Note: the PDK is modified. The flow below ran on ASAP7 with modified .lib files, in which the cells' delays, pin capacitances and power were randomly rescaled. The results are therefore not those of the original ASAP7. The other PDK files (.lef, .gds, wire RC) are unchanged.

**src/rtl/cam_pkg.sv**
```systemverilog
// Shared types and defaults for the CMOS frame-capture path.
package cam_pkg;
  typedef enum logic [2:0] {IDLE, ARM, WAIT_SOF, CAPTURE, DONE} cap_state_e;

  typedef logic [15:0] rgb565_t;

  typedef struct packed {
    logic    sof;
    logic    eol;
    rgb565_t data;
  } pix_ent_t;

  localparam int DEF_HOR_NUM = 512;
  localparam int DEF_VER_NUM = 8;
endpackage

```
**src/rtl/pix_fifo2.sv**
```systemverilog
// Two-entry pixel buffer; a push into a full buffer survives only if a pop
// happens in the same cycle, otherwise it is dropped and flagged.
module pix_fifo2
  import cam_pkg::*;
(
  input  logic     cmos_pclk,
  input  logic     rst,
  input  logic     push,
  input  pix_ent_t din,
  input  logic     pop,
  output pix_ent_t dout,
  output logic     empty,
  output logic     drop
);
  pix_ent_t   ent0, ent1;
  logic [1:0] cnt;
  logic       full, do_pop;

  assign full   = (cnt == 2'd2);
  assign empty  = (cnt == 2'd0);
  assign do_pop = pop & ~empty;
  assign drop   = push & full & ~do_pop;
  assign dout   = ent0;

  always_ff @(posedge cmos_pclk or posedge rst) begin
    if (rst) begin
      cnt  <= 2'd0;
      ent0 <= '0;
      ent1 <= '0;
    end else begin
      unique case ({push, do_pop})
        2'b10: begin
          if (cnt == 2'd0) ent0 <= din;
          else if (cnt == 2'd1) ent1 <= din;
          if (!full) cnt <= cnt + 2'd1;
        end
        2'b01: begin
          ent0 <= ent1;
          cnt  <= cnt - 2'd1;
        end
        2'b11: begin
          // head leaves, new entry lands behind whatever remains
          if (cnt == 2'd1) ent0 <= din;
          else begin
            ent0 <= ent1;
            ent1 <= din;
          end
        end
        default: ;
      endcase
    end
  end
endmodule

```
**src/rtl/cmos_capture_ctrl.sv**
```systemverilog
// Captures exactly one camera frame on request and streams it as RGB565
// pixels with start-of-frame / end-of-line tags.
module cmos_capture_ctrl
  import cam_pkg::*;
#(
  parameter int HOR_NUM = DEF_HOR_NUM,
  parameter int VER_NUM = DEF_VER_NUM,
  parameter int CNT_W   = 16
) (
  input  logic             cmos_pclk,
  input  logic             rst,
  input  logic             cap_start,
  output logic             cap_busy,
  output logic             cap_done,
  output logic             cap_err,
  input  logic [7:0]       cmos_data,
  input  logic             cmos_href,
  input  logic             cmos_vsyn,
  output logic [15:0]      pix_data,
  output logic             pix_valid,
  input  logic             pix_ready,
  output logic             pix_sof,
  output logic             pix_eol,
  output logic [CNT_W-1:0] line_cnt
);
  cap_state_e       state, state_nxt;
  logic [7:0]       cmos_data_q, hi_byte;
  logic             href_q, href_qq, vsyn_q, vsyn_qq;
  logic             href_fall, vsyn_fall, vsyn_rise;
  logic             in_cap, accept, lines_full;
  logic             tog, sof_pend, push, drop, fifo_empty, line_err;
  logic [CNT_W-1:0] pix_cnt;
  pix_ent_t         push_ent, head;

  always_ff @(posedge cmos_pclk or posedge rst) begin
    if (rst) begin
      cmos_data_q <= 8'd0;
      href_q      <= 1'b0;
      href_qq     <= 1'b0;
      vsyn_q      <= 1'b0;
      vsyn_qq     <= 1'b0;
    end else begin
      cmos_data_q <= cmos_data;
      href_q      <= cmos_href;
      href_qq     <= href_q;
      vsyn_q      <= cmos_vsyn;
      vsyn_qq     <= vsyn_q;
    end
  end

  assign href_fall  = href_qq & ~href_q;
  assign vsyn_fall  = vsyn_qq & ~vsyn_q;
  assign vsyn_rise  = vsyn_q & ~vsyn_qq;
  assign lines_full = (line_cnt == CNT_W'(VER_NUM));

  always_ff @(posedge cmos_pclk or posedge rst) begin
    if (rst) state <= IDLE;
    else     state <= state_nxt;
  end

  // ARM waits for blanking first so a mid-frame request never grabs a partial frame
  always_comb begin
    state_nxt = state;
    unique case (state)
      IDLE:     if (cap_start) state_nxt = ARM;
      ARM:      if (vsyn_q) state_nxt = WAIT_SOF;
      WAIT_SOF: if (vsyn_fall) state_nxt = CAPTURE;
      CAPTURE:  if (lines_full || vsyn_rise) state_nxt = DONE;
      DONE:     state_nxt = IDLE;
      default:  state_nxt = IDLE;
    endcase
  end

  always_comb begin
    cap_busy = (state != IDLE);
    cap_done = (state == DONE);
    in_cap   = (state == CAPTURE);
  end

  assign accept   = (state == IDLE) & cap_start;
  assign push     = in_cap & href_q & tog;
  assign line_err = in_cap & href_fall & ((pix_cnt != CNT_W'(HOR_NUM)) | tog);
  assign push_ent = '{sof:  sof_pend,
                      eol:  (pix_cnt == CNT_W'(HOR_NUM - 1)),
                      data: {hi_byte, cmos_data_q}};

  always_ff @(posedge cmos_pclk or posedge rst) begin
    if (rst) begin
      tog      <= 1'b0;
      hi_byte  <= 8'd0;
      pix_cnt  <= '0;
      line_cnt <= '0;
      cap_err  <= 1'b0;
      sof_pend <= 1'b0;
    end else begin
      // toggle idles at 0 whenever href is low, so every line starts on a high byte
      if (in_cap && href_q) begin
        tog <= ~tog;
        if (!tog) hi_byte <= cmos_data_q;
      end else begin
        tog <= 1'b0;
      end

      if (!in_cap || href_fall) pix_cnt <= '0;
      else if (push && pix_cnt != '1) pix_cnt <= pix_cnt + CNT_W'(1);

      if (accept) line_cnt <= '0;
      else if (in_cap && href_fall) line_cnt <= line_cnt + CNT_W'(1);

      if (accept) cap_err <= 1'b0;
      else if (drop || line_err || (in_cap && vsyn_rise && !lines_full)) cap_err <= 1'b1;

      if (state == WAIT_SOF && vsyn_fall) sof_pend <= 1'b1;
      else if (push) sof_pend <= 1'b0;
    end
  end

  pix_fifo2 u_fifo (
    .cmos_pclk (cmos_pclk),
    .rst       (rst),
    .push      (push),
    .din       (push_ent),
    .pop       (pix_valid & pix_ready),
    .dout      (head),
    .empty     (fifo_empty),
    .drop      (drop)
  );

  assign pix_valid = ~fifo_empty;
  assign pix_data  = head.data;
  assign pix_sof   = head.sof;
  assign pix_eol   = head.eol;
endmodule

```
**config.mk**
```make
export PLATFORM = asap7
export DESIGN_NAME = cmos_capture_ctrl
export DESIGN_NICKNAME = d
export VERILOG_FILES = /design/src/rtl/cam_pkg.sv /design/src/rtl/pix_fifo2.sv /design/src/rtl/cmos_capture_ctrl.sv
export SDC_FILE = /design/constraint.sdc
export NUM_CORES = 1
export LEC_CHECK = 0
export ABC_AREA = 1
export BC_NLDM_LIB_FILES = /design/modified/asap7sc7p5t_AO_RVT_FF_nldm_211120.lib /design/modified/asap7sc7p5t_INVBUF_RVT_FF_nldm_220122.lib /design/modified/asap7sc7p5t_OA_RVT_FF_nldm_211120.lib /design/modified/asap7sc7p5t_SIMPLE_RVT_FF_nldm_211120.lib /design/modified/asap7sc7p5t_SEQ_RVT_FF_nldm_220123.lib
export BUFFER_PORTS_ARGS = -buffer_cell BUFx2_ASAP7_75t_R
export CAP_MARGIN = 20
export CELL_PAD_IN_SITES_DETAIL_PLACEMENT = 1
export CELL_PAD_IN_SITES_GLOBAL_PLACEMENT = 2
export CORE_MARGIN = 1
export CORE_UTILIZATION = 44
export CORNER = BC
export DETAILED_ROUTE_END_ITERATION = 12
export PLACE_DENSITY = 0.94
export SYNTH_ARGS = -nofsm -noshare
export SYNTH_HDL_FRONTEND = slang
export SYNTH_SLANG_ARGS = --single-unit
```
**constraint.sdc**
```tcl
# times in ps, capacitances in fF
create_clock -name cmos_pclk -period 720 [get_ports cmos_pclk]
set_input_delay 108 -clock cmos_pclk [delete_from_list [all_inputs] [get_ports cmos_pclk]]
set_output_delay 108 -clock cmos_pclk [all_outputs]
set_load 0.5 [all_outputs]
```
**asap7_excerpts/config.mk**
```make
# Some lines of asap7/config.mk
# A value set with ?= is a default, which the design's own settings replace.
export DONT_USE_CELLS          = *x1p*_ASAP7* *xp*_ASAP7*
export DONT_USE_CELLS          += SDF* ICG*
export MIN_ROUTING_LAYER       ?= M2
export MIN_CLK_ROUTING_LAYER   ?= M4
export MAX_ROUTING_LAYER       ?= M7
```
**asap7_excerpts/tech.lef**
```lef
# Some lines of asap7/lef/asap7_tech_1x_201209.lef
LAYER M2
  TYPE ROUTING ;
  DIRECTION HORIZONTAL ;
  WIDTH 0.018 ;
  PITCH 0.045 0.036 ;
END M2
LAYER M3
  TYPE ROUTING ;
  DIRECTION VERTICAL ;
  PITCH 0.036 ;
  WIDTH 0.018 ;
END M3
LAYER M4
  TYPE ROUTING ;
  DIRECTION HORIZONTAL ;
  PITCH 0.048 ;
  WIDTH 0.024 ;
END M4
LAYER M5
  TYPE ROUTING ;
  DIRECTION VERTICAL ;
  PITCH 0.048 ;
  WIDTH 0.024 ;
END M5
LAYER M6
  TYPE ROUTING ;
  DIRECTION HORIZONTAL ;
  PITCH 0.064 ;
  WIDTH 0.032 ;
END M6
LAYER M7
  TYPE ROUTING ;
  DIRECTION VERTICAL ;
  PITCH 0.064 ;
  WIDTH 0.032 ;
  TYPE ROUTING ;
  DIRECTION VERTICAL ;
END M7
# Some lines of asap7/lef/asap7sc7p5t_28_R_1x_220121a.lef
SITE asap7sc7p5t
  CLASS CORE ;
  SIZE 0.054 BY 0.270 ;
END asap7sc7p5t
```
**asap7_excerpts/setRC.tcl**
```tcl
# Some lines of asap7/setRC.tcl
# Resistance in kohm and capacitance in fF, per um of wire. Final timing uses extracted values instead.
set_layer_rc -layer M2 -resistance 4.62311E-02 -capacitance 1.84542E-01
set_layer_rc -layer M3 -resistance 3.63251E-02 -capacitance 1.53955E-01
set_layer_rc -layer M4 -resistance 2.03083E-02 -capacitance 1.89434E-01
set_layer_rc -layer M5 -resistance 1.93005E-02 -capacitance 1.71593E-01
set_layer_rc -layer M6 -resistance 1.18619E-02 -capacitance 1.76146E-01
set_layer_rc -layer M7 -resistance 1.25311E-02 -capacitance 1.47030E-01
set_wire_rc -signal -resistance 3.23151E-02 -capacitance 1.73323E-01
set_wire_rc -clock -resistance 5.13971E-02 -capacitance 1.44549E-01
```
**asap7_excerpts/modified/cells.lib**
```liberty
/* modified .lib: these are not the original PDK's values */
/* An excerpt, not the whole library; the values are the modified ones that the flow read. Cells:
   for some kinds of gate, the type with the most instances after synthesis of run 1. Some cells of
   the worst setup path after synthesis of run 1 are included. Delay tables are given for some arcs
   of that path, cut to the rows and columns near its slews and loads. Further tables are examples,
   with their first few index points only. All files have the units and conditions of the first.
   Everything else is left out. */
/* /design/modified/asap7sc7p5t_AO_RVT_FF_nldm_211120.lib (modified) */
library (asap7sc7p5t_AO_RVT_FF_nldm_211120) {
  delay_model : table_lookup;
  capacitive_load_unit (1,ff);
  leakage_power_unit : "1pW";
  time_unit : "1ps";
  voltage_unit : "1V";
  input_threshold_pct_fall : 50;
  input_threshold_pct_rise : 50;
  nom_voltage : 0.77;
  output_threshold_pct_fall : 50;
  output_threshold_pct_rise : 50;
  slew_lower_threshold_pct_fall : 10;
  slew_lower_threshold_pct_rise : 10;
  slew_upper_threshold_pct_fall : 90;
  slew_upper_threshold_pct_rise : 90;
  lu_table_template (delay_template_7x7_x1) {
    variable_1 : input_net_transition;
    variable_2 : total_output_net_capacitance;
  }
  power_lut_template (power_template_7x7_x1) {
    variable_1 : input_transition_time;
    variable_2 : total_output_net_capacitance;
  }
  cell (AO21x1_ASAP7_75t_R) {
    area : 0.08748;
    leakage_power () {
      value : 57.4106;
    }
    pin (Y) {
      direction : output;
      function : "(A1 * A2) + (B)";
      internal_power () {
        related_pin : "B";
        when : "(!A1 * !A2)";
        rise_power (power_template_7x7_x1) {
          index_1 ("5, 10, 20");
          index_2 ("0.72, 1.44, 2.88");
          values ( \
            "0.151967, 0.159116, 0.165316", \
            "0.14467, 0.150553, 0.15697", \
            "0.140398, 0.14573, 0.152507" \
          );
        }
      }
    }
    pin (A1) {
      direction : input;
      capacitance : 0.76881;
    }
    pin (A2) {
      direction : input;
      capacitance : 0.786375;
    }
    pin (B) {
      direction : input;
      capacitance : 0.786734;
    }
  }
  cell (AOI21x1_ASAP7_75t_R) {
    area : 0.11664;
    pin (Y) {
      direction : output;
      function : "(!A1 * !B) + (!A2 * !B)";
      timing () {
        related_pin : "A2";
        timing_sense : negative_unate;
        timing_type : combinational;
        cell_rise (delay_template_7x7_x1) {
          index_1 ("5, 10, 20");
          index_2 ("0.36, 0.72, 1.44");
          values ( \
            "4.36857, 5.00013, 6.22904", \
            "5.12526, 5.7918, 7.03745", \
            "6.20065, 6.98577, 8.42497" \
          );
        }
      }
    }
    pin (A1) {
      direction : input;
      capacitance : 1.53734;
    }
    pin (A2) {
      direction : input;
      capacitance : 1.35131;
    }
    pin (B) {
      direction : input;
      capacitance : 1.53961;
    }
  }
}
/* /design/modified/asap7sc7p5t_INVBUF_RVT_FF_nldm_220122.lib (modified) */
library (asap7sc7p5t_INVBUF_RVT_FF_nldm_211120) {
  lu_table_template (delay_template_7x7_x1) {
    variable_1 : input_net_transition;
    variable_2 : total_output_net_capacitance;
  }
  cell (BUFx2_ASAP7_75t_R) {
    area : 0.0729;
    leakage_power () {
      value : 75.6714;
    }
    pin (Y) {
      direction : output;
      function : "A";
    }
    pin (A) {
      direction : input;
      capacitance : 0.536649;
    }
  }
  cell (BUFx3_ASAP7_75t_R) {
    area : 0.08748;
    pin (Y) {
      direction : output;
      function : "A";
      timing () {
        related_pin : "A";
        timing_sense : positive_unate;
        timing_type : combinational;
        cell_rise (delay_template_7x7_x1) {
          index_1 ("5, 10, 20");
          index_2 ("5.76, 11.52, 23.04");
          values ( \
            "9.7011, 12.8899, 19.0595", \
            "10.5986, 13.7829, 19.9533", \
            "12.2366, 15.3951, 21.5675" \
          );
        }
      }
    }
    pin (A) {
      direction : input;
      capacitance : 0.644967;
    }
  }
  cell (INVx1_ASAP7_75t_R) {
    area : 0.04374;
    leakage_power () {
      value : 36.5301;
    }
    pin (Y) {
      direction : output;
      function : "!A";
      timing () {
        related_pin : "A";
        timing_sense : negative_unate;
        timing_type : combinational;
        cell_rise (delay_template_7x7_x1) {
          index_1 ("5, 10, 20, 40");
          index_2 ("0.72, 1.44, 2.88, 5.76, 11.52");
          values ( \
            "4.37585, 6.03971, 9.29781, 15.724, 28.5693", \
            "5.62111, 7.45655, 10.7, 17.1596, 29.9791", \
            "7.38339, 9.82141, 13.6632, 20.1262, 32.9049", \
            "9.84521, 13.0783, 18.2246, 26.0173, 38.9986" \
          );
        }
      }
    }
    pin (A) {
      direction : input;
      capacitance : 0.635856;
    }
  }
}
/* /design/modified/asap7sc7p5t_OA_RVT_FF_nldm_211120.lib (modified) */
library (asap7sc7p5t_OA_RVT_FF_nldm_211120) {
  lu_table_template (delay_template_7x7_x1) {
    variable_1 : input_net_transition;
    variable_2 : total_output_net_capacitance;
  }
  cell (OAI21x1_ASAP7_75t_R) {
    area : 0.11664;
    leakage_power () {
      value : 62.2707;
    }
    pin (Y) {
      direction : output;
      function : "(!A1 * !A2) + (!B)";
      timing () {
        related_pin : "A1";
        timing_sense : negative_unate;
        timing_type : combinational;
        cell_rise (delay_template_7x7_x1) {
          index_1 ("5, 10, 20");
          index_2 ("0.72, 1.44, 2.88");
          values ( \
            "6.78545, 8.49064, 11.7898", \
            "8.12527, 9.80371, 13.113", \
            "10.3613, 12.4373, 15.9822" \
          );
        }
      }
    }
    pin (A1) {
      direction : input;
      capacitance : 1.44988;
    }
    pin (A2) {
      direction : input;
      capacitance : 1.26234;
    }
    pin (B) {
      direction : input;
      capacitance : 1.6133;
    }
  }
}
/* /design/modified/asap7sc7p5t_SIMPLE_RVT_FF_nldm_211120.lib (modified) */
library (asap7sc7p5t_SIMPLE_RVT_FF_nldm_250407) {
  lu_table_template (delay_template_7x7) {
    variable_1 : input_net_transition;
    variable_2 : total_output_net_capacitance;
  }
  power_lut_template (power_template_7x7) {
    variable_1 : input_transition_time;
    variable_2 : total_output_net_capacitance;
  }
  cell (AND3x1_ASAP7_75t_R) {
    area : 0.08748;
    cell_leakage_power : 63.1927;
    leakage_power () {
      value : 63.1927;
    }
    pin (Y) {
      direction : output;
      function : "(A * B * C)";
      timing () {
        related_pin : "A";
        timing_sense : positive_unate;
        timing_type : combinational;
        cell_rise (delay_template_7x7) {
          index_1 ("5, 10");
          index_2 ("0.72, 1.44");
          values ( \
            "8.17754, 9.5066", \
            "8.82948, 10.1511" \
          );
        }
      }
      internal_power () {
        related_pin : "C";
        rise_power (power_template_7x7) {
          index_1 ("5, 10, 20");
          index_2 ("0.72, 1.44");
          values ( \
            "0.351261, 0.3608", \
            "0.340904, 0.35034", \
            "0.331294, 0.337467" \
          );
        }
      }
    }
    pin (A) {
      direction : input;
      capacitance : 0.927717;
    }
    pin (B) {
      direction : input;
      capacitance : 0.869675;
    }
    pin (C) {
      direction : input;
      capacitance : 0.916492;
    }
  }
  cell (NAND2x1_ASAP7_75t_R) {
    area : 0.08748;
    cell_leakage_power : 46.7346;
    leakage_power () {
      value : 46.7346;
    }
    pin (Y) {
      direction : output;
      function : "(!A) + (!B)";
      timing () {
        related_pin : "A";
        timing_sense : negative_unate;
        timing_type : combinational;
        cell_rise (delay_template_7x7) {
          index_1 ("5, 10, 20");
          index_2 ("0.72, 1.44, 2.88");
          values ( \
            "4.96316, 6.24461, 8.73555", \
            "6.01215, 7.30125, 9.80915", \
            "7.86835, 9.40218, 12.009" \
          );
        }
      }
    }
    pin (A) {
      direction : input;
      capacitance : 1.01424;
    }
    pin (B) {
      direction : input;
      capacitance : 1.01572;
    }
  }
  cell (NOR2x1_ASAP7_75t_R) {
    area : 0.08748;
    cell_leakage_power : 42.6618;
    leakage_power () {
      value : 42.6618;
    }
    pin (Y) {
      direction : output;
      function : "(!A * !B)";
      timing () {
        related_pin : "A";
        timing_sense : negative_unate;
        timing_type : combinational;
        cell_fall (delay_template_7x7) {
          index_1 ("10, 20, 40");
          index_2 ("5.76, 11.52");
          values ( \
            "12.724, 21.0343", \
            "14.6986, 23.0192", \
            "18.5799, 27.039" \
          );
        }
      }
    }
    pin (A) {
      direction : input;
      capacitance : 1.31822;
    }
    pin (B) {
      direction : input;
      capacitance : 1.33607;
    }
  }
  cell (OR3x1_ASAP7_75t_R) {
    area : 0.08748;
    cell_leakage_power : 62.6138;
    leakage_power () {
      value : 62.6138;
    }
    pin (Y) {
      direction : output;
      function : "(A) + (B) + (C)";
      timing () {
        related_pin : "A";
        timing_sense : positive_unate;
        timing_type : combinational;
        cell_rise (delay_template_7x7) {
          index_1 ("5, 10");
          index_2 ("0.72, 1.44");
          values ( \
            "5.19248, 6.27437", \
            "5.92394, 7.00721" \
          );
        }
      }
    }
    pin (A) {
      direction : input;
      capacitance : 0.823656;
    }
    pin (B) {
      direction : input;
      capacitance : 0.772616;
    }
    pin (C) {
      direction : input;
      capacitance : 0.814298;
    }
  }
  cell (TIEHIx1_ASAP7_75t_R) {
    area : 0.04374;
    cell_leakage_power : 0.864846;
    leakage_power () {
      value : 0.864846;
    }
    pin (H) {
      direction : output;
      function : "1";
    }
  }
  cell (XOR2x2_ASAP7_75t_R) {
    area : 0.16038;
    cell_leakage_power : 193.996;
    leakage_power () {
      value : 193.996;
    }
    pin (Y) {
      direction : output;
      function : "(A * !B) + (!A * B)";
      timing () {
        related_pin : "A";
        timing_sense : non_unate;
        timing_type : combinational;
        cell_rise (delay_template_7x7) {
          index_1 ("5, 10");
          index_2 ("1.44, 2.88, 5.76");
          values ( \
            "15.4908, 17.2245, 20.1757", \
            "16.4748, 18.2112, 21.1619" \
          );
        }
      }
    }
    pin (A) {
      direction : input;
      capacitance : 1.15516;
    }
    pin (B) {
      direction : input;
      capacitance : 1.25482;
    }
  }
}
/* /design/modified/asap7sc7p5t_SEQ_RVT_FF_nldm_220123.lib (modified) */
library (asap7sc7p5t_SEQ_RVT_FF_nldm_220123) {
  lu_table_template (delay_template_7x7) {
    variable_1 : input_net_transition;
    variable_2 : total_output_net_capacitance;
  }
  power_lut_template (passive_power_template_7x1) {
    variable_1 : input_transition_time;
  }
  cell (DFFASRHQNx1_ASAP7_75t_R) {
    area : 0.37908;
    leakage_power () {
      value : 135.376;
    }
    pin (QN) {
      direction : output;
      function : "IQN";
      timing () {
        related_pin : "CLK";
        timing_sense : non_unate;
        timing_type : rising_edge;
        cell_rise (delay_template_7x7) {
          index_1 ("5, 10, 20");
          index_2 ("0.72, 1.44, 2.88");
          values ( \
            "28.8162, 31.5711, 36.1182", \
            "29.998, 32.7608, 37.3101", \
            "32.1101, 34.8732, 39.4221" \
          );
        }
      }
    }
    pin (CLK) {
      direction : input;
      capacitance : 0.704413;
      internal_power () {
        when : "(!D * !RESETN * !SETN * !QN)";
        rise_power (passive_power_template_7x1) {
          index_1 ("5, 10, 20");
          values ( \
            "0.398055, 0.392295, 0.386717" \
          );
        }
      }
    }
    pin (D) {
      direction : input;
      capacitance : 0.872801;
    }
    pin (RESETN) {
      direction : input;
      capacitance : 1.12407;
    }
    pin (SETN) {
      direction : input;
      capacitance : 1.63024;
    }
    ff (IQN,IQNN) {
      clear : "!SETN";
      clocked_on : "CLK";
      next_state : "!D";
      preset : "!RESETN";
    }
  }
}
```
The following results are with the modified .lib, not the original.
Cells and area after synthesis of run 1, for the excerpt's cell types
{"cell": "INVx1", "n": 100, "total_area_um2": 4.374}
{"cell": "DFFASRHQNx1", "n": 96, "total_area_um2": 36.392}
{"cell": "AO21x1", "n": 74, "total_area_um2": 6.474}
{"cell": "AND3x1", "n": 68, "total_area_um2": 5.949}
{"cell": "NAND2x1", "n": 64, "total_area_um2": 5.599}
{"cell": "AOI21x1", "n": 61, "total_area_um2": 7.115}
{"cell": "NOR2x1", "n": 54, "total_area_um2": 4.724}
{"cell": "BUFx2", "n": 31, "total_area_um2": 2.260}
{"cell": "OR3x1", "n": 16, "total_area_um2": 1.400}
{"cell": "BUFx3", "n": 10, "total_area_um2": 0.875}
{"cell": "XOR2x2", "n": 7, "total_area_um2": 1.123}
{"cell": "OAI21x1", "n": 2, "total_area_um2": 0.233}
{"cell": "TIEHIx1", "n": 1, "total_area_um2": 0.044}
{"cell": "types not in the excerpt (19)", "n": 132, "total_area_um2": 15.222}
{"cell": "total", "n": 716, "total_area_um2": 91.781}

Worst setup path after synthesis of run 1, arc by arc
OpenSTA, ideal clock, no wires.
{"block": "synth_launch", "kind": "input -> register", "port_arrival_ps": 108.0}
{"cell": "INVx1", "pins": "A->Y", "edge_in_out": "fall->rise", "in_slew_ps": 0.0, "load_fF": 2.93, "cell_delay_ps": 8.0, "out_arrival_ps": 116.0}
{"cell": "NOR2x1", "pins": "A->Y", "edge_in_out": "rise->fall", "in_slew_ps": 15.6, "load_fF": 6.73, "cell_delay_ps": 15.2, "out_arrival_ps": 131.2}
{"cell": "INVx1", "pins": "A->Y", "edge_in_out": "fall->rise", "in_slew_ps": 23.5, "load_fF": 1.07, "cell_delay_ps": 9.1, "out_arrival_ps": 140.3}
{"cell": "BUFx2", "pins": "A->Y", "edge_in_out": "rise->rise", "in_slew_ps": 10.9, "load_fF": 9.06, "cell_delay_ps": 15.3, "out_arrival_ps": 155.6}
{"cell": "BUFx3", "pins": "A->Y", "edge_in_out": "rise->rise", "in_slew_ps": 17.8, "load_fF": 12.97, "cell_delay_ps": 15.8, "out_arrival_ps": 171.4}
{"cell": "AOI22x1", "pins": "B2->Y", "edge_in_out": "rise->fall", "in_slew_ps": 17.4, "load_fF": 1.35, "cell_delay_ps": 8.0, "out_arrival_ps": 179.4}
{"cell": "AOI21x1", "pins": "A2->Y", "edge_in_out": "fall->rise", "in_slew_ps": 10.5, "load_fF": 0.87, "cell_delay_ps": 6.1, "out_arrival_ps": 185.5}
{"block": "synth_capture", "t_arrival_ps": 185.5, "required_time_ps": 708.5, "slack_ps": 523.0}

The following results are with the modified .lib, not the original.
==> results.ini, run 1 <==
[status]
status = finished, final reports clean

[logic_synthesis]
syn_inst = 716
async_flop_share_pct = 100
ys.flop_type = DFFASRHQNx1
syn_area_per_cell_um2 = 0.128
seq_area_frac_synth_pct = 39.7
syn_area_um2 = 91.8
yosysWarnings = 1
netlist-cell-type-count = 32
synth_seq_cells = 96

[min_path]
hold_path_depth = 1
min-delay-start = href_q
hp-class = register to register
whs_endpoint = href_qq

[timing]
fin_setup_tns_ps = 0
min_period_ps = 306
setup_viol = 0
max_slew_margin_pct = 36.6
skew_ps = 3.34
final_max_slew_viol_count = 0
fmaxAchievable_mhz = 3270
hold_slack_ps = 32.0
rsz0062_at_grt = false
tightest_slew_ps = 203
fin_crit_sh_pct = 42.5
final_hold_viol_count = 0

[final_layout]
multi_input_area_um2 = 46.9
area.growth.synth_to_final_pct = 11.7
register_area_um2 = 36.4
nets = 850
num_antenna_cells = 0
fill_cells = 1463
drive_gt1_share_pct = 17.7
post-route-util_pct = 49.9

[critical_path]
crit_type = register to register
reg2reg_to = u_fifo.dout[11]
rrSetupSlack_ps = 414
worstPathArrival_ps = 325
crit_chain = AND2x2 > NOR2x1 > INVx1 > BUFx3 > NAND2x1 > AND2x2 > AOI21x1
r2r-start = u_fifo.cnt[1]
critPathCaptureType = register
critPathSlowestCell = DFFASRHQNx1
cp_common_cell = AND2x2
cp_max_fo = 22
max_stage_delay_ps = 86
reg2reg_depth = 7
crit_required_ps = 739
crit_path_start_kind = register

[drt]
first_pass_iters = 4
routed_wl_um = 1950
ant_nets = 0
vias_per_cell = 6.88
drc = 0
drt_iter0_markers = 133
wl_m2_um = 748
wl_m3_um = 1050
wire_per_inst_um = 2.06
wl_m4_um = 114
vias = 6513

[clocking]
cts_tree = done
clkTransAtPathRegs_ps = 17
post_cts_resized = 0
cts_setup_buffers = 0
htree_levels = 3
cts_sinks = 96
worstSkewPairLatency_ps = 31
cts_inserted_buffers = 9
hold_buffers = 0
cts.path.max_buffers = 2
root_buffer = BUFx4

[global_routing]
grt_pass1_vias = 6350
grt_max_degree = 50
grt_pass1_wl_um = 3160
grtUsageTotal_pct = 9.04
grt_overflow = 0

[floorplanning]
num_io_pins = 52
rows = 53
core_area_um2 = 206
initial_core_util_pct = 44.7
die_h_um = 16.4
dieArea_um2 = 270
dieWidth_um = 16.4

[power]
ir_drop_mv = 2.10
power.density_nw_per_um2 = 9650
finalPower_mw = 0.989
p_leak_nw = 41.9

[placed_design]
gp_congestion = 0.534
dp_hpwl_um = 1350
port_buffers = 51

[flow_run]
maxCapViolCount = 0

==> cell usage after synthesis (2+ instances only) <==
master	instances	area (µm²)
AND4x1	9	0.919
NAND3x1	20	3.21
XOR2x2	7	1.12
INVx2	5	0.292
OAI21x1	2	0.233
NAND2x2	4	0.583
OR4x1	12	1.22
AND3x1	68	5.95
BUFx6f	3	0.437
BUFx3	10	0.875
OR3x1	16	1.40
AOI22x1	17	2.48
OA21x2	2	0.204
DFFASRHQNx1	96	36.4
AO21x1	74	6.47
INVx1	100	4.37
NAND2x1	64	5.60
INVx3	3	0.219
NOR2x1	54	4.72
AOI21x1	61	7.12
AND2x2	47	4.11
NOR2x2	2	0.292
BUFx2	31	2.26
==> metal layers <==
| layer | part of all wire, % | global-route usage, % | vias up |
|---|---|---|---|
| M3 | 54 | 19.8 | 273 |
| M2 | 38 | 20.1 | 3732 |
| M5 | 2.1 | 2.00 | 0 |
| M6 | 0 | 0 | 0 |
| M4 | 5.8 | 1.91 | 36 |
| M1 | - | - | 2472 |
| M7 | 0 | 0 | - |
==> placed cells by master, fill, tap and decap left out, types with 12 or more instances in the layout <==
master	n
INVx1	99
DFFASRHQNx1	96
TIEHIx1	96
AO21x1	74
AND3x1	68
NAND2x1	64
AOI21x1	61
NOR2x1	54
BUFx2	51
AND2x2	47
NAND3x1	20
AOI22x1	17
OR3x1	16
OR4x1	12
==> critical path, delay by kind of cell (launching register included) <==
family / cells / cell delay [ps]
AND/OR/NAND/NOR: 4 / 76
buffers and inverters: 2 / 104
flip-flops: 1 / 86
AO/OA/AOI/OAI: 1 / 5
==> how the worst max path moves through the flow <==
| stage | start | to | slack, ps | cells past startpoint |
|---|---|---|---|---|
| 2_1_floorplan | rst | cap_err | 394 | 1 |
| 6_report | u_fifo.cnt[1] | u_fifo.dout[11] | 414 | 7 |
| 5_1_grt | u_fifo.cnt[1] | u_fifo.dout[11] | 408 | 7 |
| 4_1_cts | u_fifo.cnt[1] | u_fifo.dout[11] | 422 | 7 |
| 3_3_place_gp | pix_ready | u_fifo.dout[2] | 356 | 8 |
| 3_5_place_dp | pix_ready | u_fifo.dout[11] | 399 | 8 |
==> through the flow <==
step	area, µm²	setup WS (ps)	instances
3_3_place_gp	99.4	356	926
4_1_cts	102	422	946
3_5_place_dp	101	399	930
5_1_grt	102	408	947
6_report	102	414	947
2_1_floorplan	95.9	394	811
==> flip-flops by register name, indices dropped and copies added (netlist names) <==
| signal | cells |
|---|---|
| u_fifo.cnt | 2 |
| sof_pend | 1 |
| u_fifo.ent1 | 18 |
| line_cnt | 16 |
| cap_err | 1 |
| href_qq | 1 |
| tog | 1 |
| vsyn_q | 1 |
| state | 3 |
| cmos_data_q | 8 |
| href_q | 1 |
| hi_byte | 8 |
| pix_cnt | 16 |
| vsyn_qq | 1 |
| u_fifo.dout | 18 |
==> cell families after synthesis <==
logic type | after synthesis | synth area share [%]
buffers and inverters | 152 | 9.21
AO/OA/AOI/OAI | 157 | 18.1
XOR/XNOR | 8 | 1.40
other | 1 | 0.0477
flip-flops | 96 | 39.7
AND/OR/NAND/NOR | 302 | 31.6
==> final cells by class <==
cell class | count | area share [%]
clock buffers | 11 | 1.24
multi-input cells | 467 | 45.8
tie cells | 96 | 4.10
well taps | 106 | 3.02
flip-flops and latches | 96 | 35.5
clock inverters | 5 | 0.498
repair buffers | 58 | 5.11
inverters | 108 | 4.78
==> report_power, final <==
part / switching, mW / internal, mW
sequential: 0.0580 / 0.270
clock: 0.0905 / 0.0607
combinational: 0.293 / 0.218
total: 0.441 / 0.548
(Power assumes the default switching activity.)
==> inputs of run 2 (changes only) <==
- CORE_UTILIZATION: 44 -> 41
- PLACE_DENSITY: 0.94 -> 0.89
- clock period: 720 -> 300 ps (I/O delays scaled with it)
The following results are with the modified .lib, not the original.
==> run 2 against run 1 <==
Net effect:
- sequential power is 130% higher
- largest cell class unchanged
- highest routed layer unchanged
- first-iteration DRC count grew 18%
- hold slack worse by 23 ps
- clock power up 140%
- worst setup slack worse by 320 ps
- critical endpoint is now u_fifo.ent1[6]
==> results.ini, run 2 (synthesized netlist as in run 1, its figures left out) <==
[placed_design]
port_buffers = 51
gp_congestion = 0.536
dp_hpwl_um = 1400
placed_area_um2 = 100
post-place-ws_ps = 106

[min_path]
hold_path_depth = 1
min-delay-start = cmos_href
whs_endpoint = href_q
hp-class = input pin to register

[final_layout]
register_area_um2 = 36.4
fill_cells = 1473
multi_input_area_um2 = 46.9
fin_area_um2 = 102
drive_gt1_share_pct = 18.1
num_antenna_cells = 0
nets = 854
mostFrequentLayoutCell = INVx1
layout_common_cells = INVx1, DFFASRHQNx1, TIEHIx1
area.growth.synth_to_final_pct = 11.6

[clocking]
cts_sinks = 96
root_buffer = BUFx4
cts_setup_buffers = 0
worstSkewPairLatency_ps = 32
cts.path.max_buffers = 2
cts_inserted_buffers = 9
htree_levels = 3
clkTransAtPathRegs_ps = 18
post_cts_resized = 0
cts_tree = done
hold_buffers = 0

[timing]
final_max_slew_viol_count = 0
setup_slack_ps = 94.4
rsz0062_at_grt = false
final_hold_viol_count = 0
setup_viol = 0
tightest_slew_ps = 111
max_slew_margin_pct = 65.2
skew_ps = 3.73
fmaxAchievable_mhz = 4860
fin_crit_sh_pct = 68.5
min_period_ps = 206
fin_setup_tns_ps = 0

[critical_path]
crit_path_start = state[1]
critPathCaptureType = register
crit_path_start_kind = register
reg2reg_depth = 6
cp_max_fo = 36
rrSetupSlack_ps = 94
crit_required_ps = 319
crit_type = register to register
r2r-start = state[1]
worstPathArrival_ps = 225
reg2reg_to = u_fifo.ent1[6]

[floorplanning]
num_io_pins = 52
initial_core_util_pct = 41.5
core_area_um2 = 221
die_h_um = 17.0
dieWidth_um = 17.0
rows = 55
dieArea_um2 = 288

[power]
sequentialPowerShare_pct = 32.3
p_leak_nw = 41.0
finalPower_mw = 2.36
power_switching_share_pct = 44.7
clockPowerShare_pct = 15.4
p_int_mw = 1.31
power.density_nw_per_um2 = 23100
switchingPower_mw = 1.06
ir_drop_mv = 5.99
pwr-share-comb_pct = 52.3

[drt]
routed_wl_um = 1980
vias = 6541
first_pass_iters = 3
drt_iter0_markers = 157
wire_per_inst_um = 2.07
ant_nets = 0
drc = 0
vias_per_cell = 6.85

[global_routing]
grt_max_degree = 37
grtUsageTotal_pct = 8.55
grt_pass1_wl_um = 3220
grt_overflow = 0
grt_pass1_vias = 6502

[flow_run]
maxCapViolCount = 0

[status]
status = finished, final reports clean

## run 2: cell types whose count changed in the layout (fill, tap and decap cells not counted)
cell | before | now
BUFx12 | 2 | 1
BUFx16f | 3 | 0
INVx6 | 2 | 1
CKINVDCx6p67 | 0 | 1
INVx3 | 4 | 5
BUFx3 | 2 | 8
INVx5 | 2 | 1
BUFx6f | 1 | 3
## run 2: per-layer routing
| metal | global-route usage [%] | wire length (µm) | up-vias |
|---|---|---|---|
| M1 | - | - | 2480 |
| M2 | 19.0 | 747 | 3751 |
| M3 | 18.8 | 1070 | 273 |
| M4 | 1.91 | 124 | 37 |
| M5 | 1.65 | 36 | 0 |
| M6 | 0 | 0 | 0 |
| M7 | 0 | 0 | - |
## run 2: worst max-delay path by stage
stage                endpoint  slack [ps]
2_1_floorplan         cap_err          37
3_3_place_gp   u_fifo.ent1[0]         110
3_5_place_dp   u_fifo.ent1[6]         106
4_1_cts        u_fifo.ent1[6]         102
5_1_grt        u_fifo.ent1[6]          93
6_report       u_fifo.ent1[6]          94
## run 2: final cells by class
cell class | count | share of cell area (%)
tie | 96 | 4.10
tap | 110 | 3.13
multi-input combinational | 467 | 45.8
clock buffer | 11 | 1.24
timing repair buffer | 62 | 4.74
clock inverter | 5 | 0.698
sequential | 96 | 35.5
inverter | 108 | 4.78
## run 2: through the flow
| step | std cells | utilization (%) | hold slack (ps) |
|---|---|---|---|
| after floorplan | 811 | - | 30.9 |
| after CTS | 955 | 46.3 | 9.20 |
| final | 955 | 46.3 | 9.08 |
| after global placement | 939 | 45.4 | 32.0 |
| after detailed placement | 939 | 45.4 | 32.6 |
| after global routing | 955 | 46.3 | 7.52 |
## run 2: worst max-delay path, cell delays in order (launching register included)
cell,delay (ps)
DFFASRHQNx1,47
INVx3,13
AND3x4,15
AND3x1,37
NAND2x2,43
AOI21x1,14
AO21x1,10
## run 2: power groups by stage
stage	Combinational (mW)	Sequential [mW]	Clock (mW)
finish	1.24	0.762	0.364
global route	1.29	0.770	0.380
CTS	1.24	0.764	0.368
detailed placement	1.24	0.776	0
global placement	1.22	0.772	0
floorplan	1.08	0.762	0
==> inputs of run 3 (changes only) <==
- CORE_UTILIZATION: 41 -> 37
- PLACE_DENSITY: 0.89 -> 0.85
- clock period: 300 -> 169 ps (I/O delays scaled with it)
The following results are with the modified .lib, not the original.
==> run 3 against run 2 <==
Net effect:
- clock skew fell by 0.35 ps
- power rose by 81%
- core utilization fell by 2.9 points
- final cell count rose by 5.1%
- combinational power rose by 84%
- critical path type unchanged
- largest power group unchanged
==> results.ini, run 3 (synthesized netlist as in run 1, its figures left out) <==
[placed_design]
port_buffers = 51
gp_congestion = 0.547
dpl.cell_count = 968
placed_area_um2 = 103
dp_hpwl_um = 1410

[clocking]
cts_sinks = 96
root_buffer = BUFx4
cts_setup_buffers = 0
cts.path.max_buffers = 2
cts_tree = done
htree_levels = 3
worstSkewPairLatency_ps = 31
cts_inserted_buffers = 9
clkTransAtPathRegs_ps = 20

[timing]
skew_ps = 3.38
final_max_slew_viol_count = 0
min_period_ps = 149
final_hold_viol_count = 0
fin_setup_tns_ps = 0
fmaxAchievable_mhz = 6700
rsz0062_at_grt = false
max_slew_margin_pct = 76.5
tightest_slew_ps = 75.3
fin_crit_sh_pct = 88.3
hold_slack_ps = 2.21
setup_viol = 0

[power]
finalPower_mw = 4.27
p_leak_nw = 44.7
power.density_nw_per_um2 = 40000
ir_drop_mv = 12.5

[flow_run]
maxCapViolCount = 0

[final_layout]
fin_cells = 1004
mostFrequentLayoutCell = INVx1
nets = 897
layout_common_cells = INVx1, DFFASRHQNx1, TIEHIx1
fin_area_um2 = 107
drive_gt1_share_pct = 22.1
area.growth.synth_to_final_pct = 16.3
num_antenna_cells = 0

[global_routing]
grtUsageTotal_pct = 7.64
grt_pass1_wl_um = 3170
grt_max_degree = 29
grt_pass1_vias = 6362
grt_overflow = 0

[floorplanning]
dieArea_um2 = 315
core_area_um2 = 246
die_h_um = 17.7
initial_core_util_pct = 37.3
rows = 58
num_io_pins = 52
dieWidth_um = 17.7

[critical_path]
crit_path_start_kind = register
worstPathArrival_ps = 169
r2r-start = state[0]
cp_common_cell = NAND2x1
crit_type = register to register
rrSetupSlack_ps = 20
critPathSlowestCell = DFFASRHQNx1
cp_max_fo = 10
crit_path_start = state[0]
crit_chain = INVx3 > AND3x4 > NAND3x2 > AOI21x1 > INVx2 > NAND2x1 > NAND2x1 > NAND2x1
max_stage_delay_ps = 46
crit_required_ps = 189
critPathCaptureType = register

[status]
status = finished, final reports clean

[min_path]
hp-class = input pin to register
min-delay-start = cmos_data[7]

[drt]
drt_iter0_markers = 128
routed_wl_um = 1940
wire_per_inst_um = 1.93
first_pass_iters = 4
vias = 6573
vias_per_cell = 6.55
drc = 0
ant_nets = 0

run 3: report_power, final:
| part | switching (mW) | internal [mW] | leakage (nW) |
|---|---|---|---|
| logic | 1.30 | 0.986 | 35.8 |
| registers | 0.191 | 1.15 | 7.39 |
| clock network | 0.431 | 0.218 | 1.50 |
| total | 1.92 | 2.35 | 44.7 |
run 3: cell type report:
class	count	area, µm²
fillers	1618	139
multi-input cells	467	46.9
flip-flops and latches	96	36.4
repair buffers	105	8.68
inverters	108	4.90
tie cells	96	4.20
well taps	116	3.38
clock inverters	7	1.43
clock buffers	9	0.919
run 3: per-layer routing:
layer / wire, µm / GRT usage [%]
M2: 800 / 17.9
M3: 1000 / 16.1
M4: 96 / 1.34
M5: 42 / 1.74
M6: 0 / 0
M7: 0 / 0
run 3: final timing paths:
path | depth (start not counted) | to
max | 8 | pix_cnt[11]
min | 3 | cmos_data_q[7]
max reg2reg | 8 | pix_cnt[11]
min reg2reg | 1 | pix_cnt[15]
max in group asynchronous | 3 | pix_cnt[14]
min in group asynchronous | 2 | vsyn_q
run 3: timing repair:
action                    CTS  global route
hold endpoints to repair   10             0
resized for setup           0             0
hold buffers               20             0
run 3: through the flow:
step | utilization [%] | setup slack, ps
after CTS | 43.4 | 20.9
after detailed placement | 41.8 | 24.6
after global placement | 41.8 | 26.1
after floorplan | - | 29.9
after global routing | 43.4 | 13.0
final | 43.4 | 19.7
run 3: critical path: cells and delay by family, from the launching register on:
family                 cells  cell delay (ps)
and+or+nand+nor            5               41
buffers and inverters      2               22
AOI/OAI and AO/OA          1               25
DFF                        1               46
